<file path="src/rtl/regfile_pkg.sv">
// Shared types for the register file: command opcodes and FSM states.
// Optional feature macro: REGFILE_SWAP_EN (enables the SWAP command).
package regfile_pkg;

  localparam int unsigned OP_W = 2;

  typedef enum logic [OP_W-1:0] {
    OP_NOP  = 2'b00,
    OP_MOV  = 2'b01,
    OP_LOAD = 2'b10,
    OP_SWAP = 2'b11
  } cmd_op_e;

`ifdef REGFILE_SWAP_EN
  typedef enum logic [1:0] {
    ST_IDLE   = 2'd0,
    ST_READ   = 2'd1,
    ST_WRITE  = 2'd2,
    ST_WRITE2 = 2'd3
  } state_e;
`else
  typedef enum logic [1:0] {
    ST_IDLE  = 2'd0,
    ST_READ  = 2'd1,
    ST_WRITE = 2'd2
  } state_e;
`endif

endpackage

</file>
<file path="src/rtl/regfile_fsm.sv">
// Command sequencer for the register file: captures commands, steps through
// read/write phases and stalls writes that collide with an accumulator write.
// Optional feature macro: REGFILE_SWAP_EN (adds the WRITE2 phase for SWAP).
module regfile_fsm
  import regfile_pkg::*;
#(
  parameter int unsigned AW      = 3,
  parameter int unsigned ACC_IDX = 7
) (
  input  logic            clk,
  input  logic            rst_n,
  input  logic            i_cmd_valid,
  input  logic [OP_W-1:0] i_cmd_op,
  input  logic [AW-1:0]   i_cmd_src,
  input  logic [AW-1:0]   i_cmd_dst,
  input  logic            i_acc_we,
  output logic            o_cmd_ready_c,
  output logic            o_cmd_done_c,
  output logic            o_cap_imm_c,
  output logic            o_cap_rd_c,
  output logic            o_wr_en_c,
`ifdef REGFILE_SWAP_EN
  output logic            o_wr_b_c,
  output logic [AW-1:0]   o_dst,
`endif
  output logic [AW-1:0]   o_wr_idx_c,
  output logic [AW-1:0]   o_src
);

  localparam logic [AW-1:0] ACC = AW'(ACC_IDX);

  state_e        r_state;
  state_e        w_next;
  cmd_op_e       r_op;
  cmd_op_e       w_op_eff;
  logic [AW-1:0] r_src;
  logic [AW-1:0] r_dst;
  logic          w_accept;

  assign w_accept = i_cmd_valid && (r_state == ST_IDLE);
  assign o_src    = r_src;
`ifdef REGFILE_SWAP_EN
  assign o_dst    = r_dst;
  assign w_op_eff = cmd_op_e'(i_cmd_op);
`else
  // Without the swap datapath, op 11 degrades to a NOP.
  assign w_op_eff = (cmd_op_e'(i_cmd_op) == OP_SWAP) ? OP_NOP : cmd_op_e'(i_cmd_op);
`endif

  // State register.
  always_ff @(posedge clk or negedge rst_n) begin
    if (!rst_n) begin
      r_state <= ST_IDLE;
    end else begin
      r_state <= w_next;
    end
  end

  // Command field capture, only on accept.
  always_ff @(posedge clk or negedge rst_n) begin
    if (!rst_n) begin
      r_op  <= OP_NOP;
      r_src <= '0;
      r_dst <= '0;
    end else if (w_accept) begin
      r_op  <= w_op_eff;
      r_src <= i_cmd_src;
      r_dst <= i_cmd_dst;
    end
  end

  // Next-state and phase controls; a write to the accumulator waits out acc_we.
  always_comb begin
    w_next        = r_state;
    o_cmd_ready_c = 1'b0;
    o_cmd_done_c  = 1'b0;
    o_cap_imm_c   = 1'b0;
    o_cap_rd_c    = 1'b0;
    o_wr_en_c     = 1'b0;
    o_wr_idx_c    = r_dst;
`ifdef REGFILE_SWAP_EN
    o_wr_b_c      = 1'b0;
`endif
    case (r_state)
      ST_IDLE: begin
        o_cmd_ready_c = 1'b1;
        if (i_cmd_valid) begin
          case (w_op_eff)
            OP_MOV:  w_next = ST_READ;
            OP_SWAP: w_next = ST_READ;
            OP_LOAD: begin
              o_cap_imm_c = 1'b1;
              w_next      = ST_WRITE;
            end
            default: w_next = ST_WRITE;
          endcase
        end
      end
      ST_READ: begin
        o_cap_rd_c = 1'b1;
        w_next     = ST_WRITE;
      end
      ST_WRITE: begin
        if (!((r_op != OP_NOP) && (r_dst == ACC) && i_acc_we)) begin
          o_wr_en_c = (r_op != OP_NOP);
`ifdef REGFILE_SWAP_EN
          if (r_op == OP_SWAP) begin
            w_next = ST_WRITE2;
          end else begin
            o_cmd_done_c = 1'b1;
            w_next       = ST_IDLE;
          end
`else
          o_cmd_done_c = 1'b1;
          w_next       = ST_IDLE;
`endif
        end
      end
`ifdef REGFILE_SWAP_EN
      ST_WRITE2: begin
        o_wr_idx_c = r_src;
        o_wr_b_c   = 1'b1;
        if (!((r_src == ACC) && i_acc_we)) begin
          o_wr_en_c    = 1'b1;
          o_cmd_done_c = 1'b1;
          w_next       = ST_IDLE;
        end
      end
`endif
      default: w_next = ST_IDLE;
    endcase
  end

endmodule

</file>
<file path="src/rtl/register_file.sv">
// Small register file with a command sequencer (NOP/MOV/LOAD/SWAP), a direct
// accumulator write port and a combinational debug read port.
// Optional feature macro: REGFILE_SWAP_EN (enables SWAP; otherwise op 11 is a NOP).
module register_file
  import regfile_pkg::*;
#(
  parameter  int unsigned DATA_W   = 8,
  parameter  int unsigned NUM_REGS = 8,
  parameter  int unsigned ACC_IDX  = NUM_REGS - 1,
  localparam int unsigned AW       = $clog2(NUM_REGS)
) (
  input  logic              clk,
  input  logic              reset,
  input  logic              cmd_valid,
  output logic              cmd_ready,
  input  logic [OP_W-1:0]   cmd_op,
  input  logic [AW-1:0]     cmd_src,
  input  logic [AW-1:0]     cmd_dst,
  input  logic [DATA_W-1:0] cmd_imm,
  output logic              cmd_done,
  input  logic              acc_we,
  input  logic [DATA_W-1:0] acc_in,
  output logic [DATA_W-1:0] acc_out,
  input  logic [AW-1:0]     rd_addr,
  output logic [DATA_W-1:0] rd_data
);

  localparam logic [AW-1:0] ACC_A = AW'(ACC_IDX);

  logic [DATA_W-1:0] r_regs [NUM_REGS];
  logic [DATA_W-1:0] r_tmp_a;
  logic [DATA_W-1:0] w_wr_data;
  logic [DATA_W-1:0] w_src_val;
  logic [AW-1:0]     w_src;
  logic [AW-1:0]     w_wr_idx;
  logic              w_cap_imm;
  logic              w_cap_rd;
  logic              w_wr_en;
  logic              w_wr_ok;
  logic              w_rd_ok;
  logic              w_src_ok;
`ifdef REGFILE_SWAP_EN
  logic [DATA_W-1:0] r_tmp_b;
  logic [DATA_W-1:0] w_dst_val;
  logic [AW-1:0]     w_dst;
  logic              w_dst_ok;
  logic              w_wr_b;
`endif

  regfile_fsm #(
    .AW      (AW),
    .ACC_IDX (ACC_IDX)
  ) u_fsm (
    .clk           (clk),
    .rst_n         (reset),
    .i_cmd_valid   (cmd_valid),
    .i_cmd_op      (cmd_op),
    .i_cmd_src     (cmd_src),
    .i_cmd_dst     (cmd_dst),
    .i_acc_we      (acc_we),
    .o_cmd_ready_c (cmd_ready),
    .o_cmd_done_c  (cmd_done),
    .o_cap_imm_c   (w_cap_imm),
    .o_cap_rd_c    (w_cap_rd),
    .o_wr_en_c     (w_wr_en),
`ifdef REGFILE_SWAP_EN
    .o_wr_b_c      (w_wr_b),
    .o_dst         (w_dst),
`endif
    .o_wr_idx_c    (w_wr_idx),
    .o_src         (w_src)
  );

  // Index range checks; a power-of-two array has no out-of-range indices.
  if (NUM_REGS == (1 << AW)) begin : g_full
    assign w_rd_ok  = 1'b1;
    assign w_wr_ok  = 1'b1;
    assign w_src_ok = 1'b1;
`ifdef REGFILE_SWAP_EN
    assign w_dst_ok = 1'b1;
`endif
  end else begin : g_part
    localparam logic [AW:0] NREGS = (AW+1)'(NUM_REGS);
    assign w_rd_ok  = {1'b0, rd_addr}  < NREGS;
    assign w_wr_ok  = {1'b0, w_wr_idx} < NREGS;
    assign w_src_ok = {1'b0, w_src}    < NREGS;
`ifdef REGFILE_SWAP_EN
    assign w_dst_ok = {1'b0, w_dst}    < NREGS;
`endif
  end

  assign rd_data   = w_rd_ok  ? r_regs[rd_addr] : '0;
  assign acc_out   = r_regs[ACC_A];
  assign w_src_val = w_src_ok ? r_regs[w_src] : '0;
`ifdef REGFILE_SWAP_EN
  assign w_dst_val = w_dst_ok ? r_regs[w_dst] : '0;
  assign w_wr_data = w_wr_b ? r_tmp_b : r_tmp_a;
`else
  assign w_wr_data = r_tmp_a;
`endif

  // Storage: sequencer write plus accumulator port (never the same register together).
  always_ff @(posedge clk or negedge reset) begin
    if (!reset) begin
      for (int i = 0; i < NUM_REGS; i++) begin
        r_regs[i] <= '0;
      end
    end else begin
      if (w_wr_en && w_wr_ok) begin
        r_regs[w_wr_idx] <= w_wr_data;
      end
      if (acc_we) begin
        r_regs[ACC_A] <= acc_in;
      end
    end
  end

  // Operand A: immediate on LOAD accept, source register in READ.
  always_ff @(posedge clk or negedge reset) begin
    if (!reset) begin
      r_tmp_a <= '0;
    end else if (w_cap_imm) begin
      r_tmp_a <= cmd_imm;
    end else if (w_cap_rd) begin
      r_tmp_a <= w_src_val;
    end
  end

`ifdef REGFILE_SWAP_EN
  // Operand B: destination register in READ, written back to source in WRITE2.
  always_ff @(posedge clk or negedge reset) begin
    if (!reset) begin
      r_tmp_b <= '0;
    end else if (w_cap_rd) begin
      r_tmp_b <= w_dst_val;
    end
  end
`endif

endmodule
</file>
<file path="config.mk">
export PLATFORM = asap7
export DESIGN_NAME = register_file
export DESIGN_NICKNAME = d
export VERILOG_FILES = /design/src/rtl/regfile_pkg.sv /design/src/rtl/regfile_fsm.sv /design/src/rtl/register_file.sv
export SDC_FILE = /design/constraint.sdc
export NUM_CORES = 1
export LEC_CHECK = 0
export BUFFER_PORTS_ARGS = -buffer_cell BUFx4_ASAP7_75t_R
export CORE_MARGIN = 0.75
export CORE_UTILIZATION = 55
export CORNER = TC
export CTS_BUF_LIST = BUFx8_ASAP7_75t_R BUFx16f_ASAP7_75t_R
export DETAILED_ROUTE_END_ITERATION = 16
export GPL_ROUTABILITY_DRIVEN = 0
export GPL_TIMING_DRIVEN = 0
export PLACE_DENSITY = 0.76
export RECOVER_POWER = 25
export SLEW_MARGIN = 30
export SYNTH_ARGS = -nofsm -noshare
export SYNTH_HDL_FRONTEND = slang
export SYNTH_HIERARCHICAL = 1
export SYNTH_MINIMUM_KEEP_SIZE = 0
export SYNTH_SLANG_ARGS = --single-unit
</file>
<file path="constraint.sdc">
# times in ps, capacitances in fF
create_clock -name clk -period 460 [get_ports clk]
set_clock_uncertainty 15 [all_clocks]
set_input_delay 92 -clock clk [delete_from_list [all_inputs] [get_ports clk]]
set_output_delay 92 -clock clk [all_outputs]
set_load 5 [all_outputs]
</file>
* After elaboration in Yosys (flattened, before gate mapping)
Index checks and enable logic that the tools add are counted.
** Operators by class
- Magnitude comparators :: 4
- Equality and inequality tests :: 9
- Multiplexer cells :: 27
- Bitwise gates (word level) :: 3
- Reductions and logical operators :: 10
** Operators by type and width (count)
- $mux 8 :: 9
- $bwmux 64 :: 1
- $bmux 8 s3 :: 2
- $demux 8 s3 :: 1
- $ge 4x4->1 const B :: 3
- $not 3->4 :: 3
- $mux 1 :: 9
- $eq 2x2->1 const B :: 4
- $mux 2 :: 4
- $pmux 2 s3 :: 1
- $reduce_bool 2->1 :: 3
- $eq 2x1->1 const B :: 2
- $logic_and 1x1->1 :: 4
- $lt 4x1->1 const B :: 1
- $ne 2x2->1 const B :: 2
- $eq 3x3->1 const B :: 1
- $logic_not 2->1 :: 1
- $reduce_and 2->1 :: 1
- $reduce_or 2->1 :: 1
** Word-level totals
- Flip-flop bits (word level) :: 82
- Input port bits :: 31
- Output and inout port bits :: 18
- Word-level logic and storage cells :: 66

* Logic depth before layout (Yosys ltp)
Gate-level depths: netlist of run 1.
- Depth after elaboration :: 8
- Depth in mapped cells :: 10
- Gate-level depth less buffers :: 7

* Cells and area by module
The synthesis of run 1 kept the hierarchy.
** Modules (own cells, without submodules)
- register_file :: instances 1, cells each 512, area each 67.972 µm², seq. area each 27.294 µm²
- regfile_fsm :: instances 1, cells each 53, area each 7.961 µm², seq. area each 3.791 µm²

* Worst setup path before layout of run 1
No wires, ideal clock.
- Path kind :: in2out
- From :: input port rd_addr[1]
- To :: output port rd_data[5]
- Data arrival time :: 236.7 ps
- Required time :: 353.0 ps
- Setup slack :: 116.3 ps
- Cell stages on the path :: 5
- Path buffers :: 1
- Path through :: INVx1 > BUFx2 > OA211x2 > OR3x1 > OA21x2
** Between the ends
- Cells in the longest elaborated chain, start to end :: 4
** RTL lines
- from (decl) :: RTL line register_file.sv:24 : input logic [AW-1:0] rd_addr,
- $not 3->4 (implied by the code) :: RTL line register_file.sv:92 : assign rd_data = w_rd_ok ? r_regs[rd_addr] : '0;
- $bmux 8 s3 :: RTL line register_file.sv:92
- $mux 8 (implied by the code) (2 in a row) :: RTL line register_file.sv:92
- to (decl) :: RTL line register_file.sv:25 : output logic [DATA_W-1:0] rd_data
No other way between the ends. The select of a mux whose other input is x is not followed.

* Worst setup path in the final report of run 1
- From :: input port rd_addr[1]
- To :: output port rd_data[6]
Same word-level chain as after synthesis.

==> results of run 1 <==
[power by group through the flow]
stage | clock, mW | combinational [mW] | sequential, mW
after floorplan | 0 | 0.316 | 0.385
after global placement | 0 | 0.381 | 0.395
after detailed placement | 0 | 0.385 | 0.398
after CTS | 0.168 | 0.386 | 0.393
after global routing | 0.175 | 0.404 | 0.399
final | 0.168 | 0.388 | 0.394
[Yosys cell counts (all sizes together)]
cell type / n
AND2: 53
AND3: 5
AND4: 7
AO21: 38
AO221: 9
AOI21: 32
AOI221: 8
BUF: 52
DFFASRHQN: 82
INV: 63
NAND2: 74
NOR2: 10
NOR3: 1
OA21: 32
OA211: 50
OAI21: 8
OR2: 10
OR3: 27
OR4: 2
TIEHI: 2
[through the flow]
stage / cell area (µm²) / hold slack (ps) / power (mW) / worst slack, ps / instances
2_1_floorplan: 79.4 / 43.5 / 0.701 / 116 / 645
3_3_place_gp: 86.7 / 45.3 / 0.776 / 47.5 / 778
3_5_place_dp: 86.7 / 46.4 / 0.783 / 46.6 / 778
4_1_cts: 89.1 / 46.0 / 0.947 / 46.5 / 794
5_1_grt: 89.3 / 25.2 / 0.978 / 39.3 / 796
6_report: 89.3 / 24.8 / 0.950 / 43.9 / 796
[layout by cell type (no fill, tap or decap), types with 27 or more instances in the layout]
cell and instances:
DFFASRHQNx1 82, TIEHIx1 82, NAND2x1 74, INVx1 64
AND2x2 53, OA211x2 50, BUFx4 46, BUFx2 41
AO21x1 32, OA21x2 32, AOI21x1 32, OR3x1 27
[worst max path at each step]
stage	to	slack, ps	cells past startpoint
global placement	rd_data[5]	48	7
detailed placement	rd_data[6]	47	7
CTS	rd_data[6]	47	7
finish	rd_data[6]	44	7
global route	rd_data[6]	39	7
floorplan	rd_data[5]	116	5
[cell families after synthesis]
group | count (synthesis)
compound gates | 177
simple gates | 189
buf+inv | 115
other cells | 2
flops | 82
[flip-flops by register name, indices dropped and copies added, names as in the netlist]
register          flops
r_regs               56
u_fsm/r_op            2
acc_out               8
u_fsm/r_state         2
u_fsm/o_wr_idx_c      3
r_tmp_a               8
u_fsm/o_src           3
[cell type report]
type / instances / area, µm² / share of cell area [%]
multi-input combinational: 366 / 37.3 / 41.8
sequential: 82 / 31.1 / 34.8
timing repair buffer: 49 / 4.91 / 5.50
buffer: 52 / 4.72 / 5.29
tie: 82 / 3.59 / 4.02
inverter: 63 / 2.76 / 3.09
tap: 86 / 2.51 / 2.81
clock buffer: 12 / 2.10 / 2.35
clock inverter: 4 / 0.306 / 0.343
[per-layer routing]
metal  up-vias  GRT usage [%]  part of all wire, %
M1        2091              -                    -
M2        3135           28.6                   37
M3         369           24.8                   50
M4          46           1.70                   11
M5           2           3.18                  2.1
M6           0              0                 0.18
M7           -              0                    0
==> results_dict.tcl, run 1 <==
set metrics [dict create \
    status "complete, no violations" \
    initial_utilization_pct 55.8 \
    drt-m2-wl_um 613 \
    finalSetupTns_ps 0 \
    yosys_warnings 33 \
    die_y_um 13.2 \
    max_freq_mhz 2400 \
    internal-power_uw 607 \
    rsz0062_at_grt "no" \
    viasPerCell 7.09 \
    ant_nets 0 \
    syn_area_um2 75.9 \
    cts_tree "done" \
    overflow 0 \
    worstSkewPairLatency_ps 55 \
    worstSetupPathType "primary input to output pin" \
    worstPathRequired_ps 353 \
    postCtsHoldBufs 0 \
    grt_max_degree 83 \
    diodes 0 \
    slowest_delay_ps 46 \
    yosys.area_share.simple_pct 22.6 \
    setup_viol 0 \
    dr_wl_m4_um 176 \
    drive_gt1_share_pct 38.0 \
    routedWlPerCell_um 2.10 \
    p_clk_share_pct 17.6 \
    reg2reg_slack_ps 127 \
    die_w_um 13.2 \
    max_slew_margin_pct 49.4 \
    drcViolationCount 0 \
    cts.sinks 82 \
    start_kind "primary input" \
    grt_pass1_wl_um 2600 \
    nFillCells 741 \
    cts_resized 0 \
    p_switching_uw 343 \
    dp_hpwl_um 1300 \
    power_density_mw_per_mm2 10600 \
    grtUsageTotal_pct 11.9 \
    syn_inst 565 \
    ctsHtreeMaxLevel 3 \
    cts_buffers 9 \
    io_pins 49 \
    num_vias 5643 \
    postCtsSetupBuffers 0 \
    swShare_pct 36.1 \
    fp.dieArea_um2 176 \
    avgSynthCellArea_um2 0.134 \
    fp.coreArea_um2 136 \
    ys_ff_latch 82 \
    critical_path.max_fanout 10 \
    finalMaxSlewViolations 0 \
    rows 43 \
    crit_chain "BUFx4 > INVx1 > BUFx2 > OA211x2 > OR3x1 > OA21x2 > BUFx4" \
    worst_setup_path_end_kind "output pin" \
    r2r-start "u_fsm/r_op[1]" \
    r2r-end "r_regs[14]" \
    min_period_over_period_pct 90.5 \
    synth_comb_area_leader "compound AO/OA/AOI/OAI gates" \
    synthToLayoutAreaGrowth_pct 17.5 \
    arrival_ps 309 \
    io_buffers 47 \
    worst-path-buf-inv 4 \
    synth.area.top_cells "DFFASRHQNx1 (41%), NAND2x1 (8.5%), OA211x2 (7.7%)" \
    crit_family "buffers and inverters" \
    yosysTopAreaCell "DFFASRHQNx1" \
    ctsRootBufferMaster "BUFx8" \
    r2r_cells 8 \
    max_slew.worst_pin.slew_ps 162 \
    nNetsFinal 736 \
    clockBufferDepth 2 \
    combPwrFrac_pct 40.9 \
    yosys.area.top_type_share_pct 40.9 \
    drv_cap 0 \
    firstDrtPassIters 4 \
    ir_worst_vdd_v 0.00401 \
    dr_wl_m3_um 843 \
    sequentialPowerShare_pct 41.5 \
    cp_slowest_cell "OA211x2" \
    cp_common_cell "BUFx4" \
    drt_first_iter_violations 144 \
    synth-adder-area-share_pct 0 \
    p_leak_nw 67.0 \
    hold_viol 0 \
    ys_seq_area_share_pct 40.9 \
    hold_path_class "primary input to async pin" \
    fin_crit_ps 416 \
    path_clk_slew_ps 16 \
    grt_pass1_vias 5101 \
    synthDistinctLibCells 28 \
    synth-compound-area-share_pct 26.5 \
    synthXorXnorAreaFrac_pct 0 \
    utilization_pct 65.6 \
    crit_path_start "rd_addr[1]" \
    wl_um 1670 \
]
(Power assumes the default switching activity.)
==> run 2, diff against run 1 <==
--- a/config.mk
+++ b/config.mk
@@ -15,9 +15,7 @@
 export GPL_TIMING_DRIVEN = 0
 export PLACE_DENSITY = 0.76
 export RECOVER_POWER = 25
-export SLEW_MARGIN = 30
 export SYNTH_ARGS = -nofsm -noshare
 export SYNTH_HDL_FRONTEND = slang
-export SYNTH_HIERARCHICAL = 1
-export SYNTH_MINIMUM_KEEP_SIZE = 0
 export SYNTH_SLANG_ARGS = --single-unit
+export TNS_END_PERCENT = 50
==> results_dict.tcl, run 2 <==
set metrics [dict create \
    io_buffers 47 \
    clockBufferDepth 2 \
    yosysMostFrequentCell "DFFASRHQNx1" \
    critical_path.max_fanout 10 \
    ctsHtreeMaxLevel 3 \
    syn_area_um2 74.4 \
    drt-m2-wl_um 630 \
    finalSetupTns_ps 0 \
    cts.sinks 82 \
    dr_wl_m3_um 940 \
    final_cell_mix "DFFASRHQNx1 (82), TIEHIx1 (82), INVx1 (74)" \
    max_slew_margin_pct -39.1 \
    worstSkewPairLatency_ps 55 \
    ys_seq_area_share_pct 41.8 \
    start_kind "primary input" \
    cts_tree "done" \
    synth_common_cells "DFFASRHQNx1 (82), INVx1 (73), NAND2x1 (68)" \
    ant_nets 0 \
    yosysTopAreaCell "DFFASRHQNx1" \
    initial_utilization_pct 56.5 \
    avgSynthCellArea_um2 0.134 \
    nFillCells 708 \
    firstDrtPassIters 4 \
    hold_viol 0 \
    hold_path_class "flop to flop" \
    rows 42 \
    p_leak_nw 59.9 \
    diodes 0 \
    power_density_mw_per_mm2 13600 \
    drcViolationCount 0 \
    max_freq_mhz 2450 \
    ys.flop_type "DFFASRHQNx1" \
    synthDistinctLibCells 28 \
    ys_ff_latch 82 \
    ir_worst_vdd_v 0.00418 \
    min_period_over_period_pct 88.7 \
    io_pins 49 \
    syn_inst 557 \
    dr_wl_m4_um 258 \
    die_y_um 13.1 \
    grt_pass1_vias 5349 \
    dp_hpwl_um 1360 \
    nNetsFinal 727 \
    path_clk_slew_ps 18 \
    utilization_pct 66.5 \
    synthToLayoutAreaGrowth_pct 17.7 \
    max_slew.worst_pin.slew_ps 445 \
    cts_buffers 9 \
    arrival_ps 301 \
    grtUsageTotal_pct 13.5 \
    grt_pass1_wl_um 2880 \
    die_w_um 13.1 \
    synth.area.top_cells "DFFASRHQNx1 (42%), NAND2x1 (8.0%), AO21x1 (7.4%)" \
    wl_um 1860 \
    drive_gt1_share_pct 33.4 \
    finalMaxSlewViolations 83 \
    viasPerCell 7.37 \
    routedWlPerCell_um 2.37 \
    drv_cap 0 \
    regMostFlops "r_regs" \
    largest_register_ff_count 56 \
    worst_setup_path_end_kind "output pin" \
    postCtsHoldBufs 0 \
    fp.coreArea_um2 132 \
    fp.dieArea_um2 172 \
    rsz0062_at_grt "no" \
    worstSetupPathType "primary input to output pin" \
    yosys.area.top_type_share_pct 41.8 \
    yosys_warnings 1 \
    postCtsSetupBuffers 0 \
    violations "max-slew violations" \
    drt_first_iter_violations 181 \
    setup_viol 0 \
    grt_max_degree 83 \
    overflow 0 \
    ctsRootBufferMaster "BUFx8" \
    num_vias 5786 \
    fin_crit_ps 408 \
    cts_resized 0 \
    status "finished, violations left" \
    synth-async-reset-ratio_pct 100 \
    worstPathRequired_ps 353 \
]
==> run 2: changes by cell type in the layout (fill, tap and decap cells not counted), sizes merged, moves of 11 or more <==
| cell | previous run | this run |
|---|---|---|
| AND2 | 53 | 35 |
| OA21 | 32 | 49 |
| BUF | 113 | 97 |
| AO21 | 38 | 63 |
| AOI21 | 32 | 17 |
| INV | 67 | 78 |
==> run 2: worst max-delay path: stages <==
cell and delay (ps):
BUFx4 23, BUFx2 42, NAND2x1 15, OA211x2 40
OR3x1 31, OA21x2 21, BUFx4 31
==> run 2: final cells by class <==
cell class / instances / area, µm² / share of cell area [%]
Clock buffer: 12 / 2.10 / 2.40
Clock inverter: 4 / 0.306 / 0.350
Tap cell: 84 / 2.45 / 2.80
Inverter: 74 / 3.25 / 3.71
Multi-Input combinational cell: 362 / 36.8 / 42.0
Sequential cell: 82 / 31.1 / 35.5
Timing Repair Buffer: 47 / 4.77 / 5.44
Buffer: 38 / 3.30 / 3.76
Tie cell: 82 / 3.59 / 4.09
==> run 2: logic make-up (layout without fill, tap and decap cells) <==
logic type             after synthesis  in the layout  share of synthesized area (%)
AO/OA/AOI/OAI                      194            194                           28.1
other                                1             82                         0.0588
AND/OR/NAND/NOR                    168            168                           21.3
buffers and inverters              112            175                           8.80
flip-flops                          82             82                           41.8
==> run 2: final timing paths <==
check | endpoint | cells after the start | slack (ps) | start
setup / recovery | rd_data[4] | 7 | 52 | rd_addr[0]
hold / removal | r_regs[52] | 1 | 50 | r_regs[52]
setup reg to reg | r_regs[33] | 5 | 167 | u_fsm.o_wr_idx_c[1]
hold reg to reg | r_regs[52] | 1 | 50 | r_regs[52]
max in group asynchronous | r_regs[16] | 1 | 239 | reset
min in group asynchronous | r_regs[63] | 1 | 75 | reset
==> run 2: metrics by stage <==
step / worst slack, ps / power, mW / hold slack [ps] / instances / area (µm²)
after global placement: 58.5 / 1.01 / 49.4 / 769 / 85.2
after CTS: 54.4 / 1.19 / 48.3 / 785 / 87.6
after floorplan: 124 / 0.911 / 45.7 / 638 / 78.0
final: 52.2 / 1.19 / 49.6 / 785 / 87.6
after detailed placement: 54.7 / 1.02 / 50.2 / 769 / 85.2
after global routing: 49.4 / 1.23 / 47.8 / 785 / 87.6
==> run 2: metal layers <==
metal	part of all wire, %	up-vias	track usage (%)
M7	0	-	0
M4	14	34	3.38
M3	51	483	27.6
M2	34	3171	32.0
M5	1.6	0	2.87
M1	-	2098	-
M6	0	0	0
==> run 2: report_power, final <==
group          internal (mW)  switching, mW  total [mW]
clock                 0.0919         0.0785       0.170
sequential             0.340         0.0990       0.439
combinational          0.291          0.291       0.582
total                  0.723          0.469        1.19
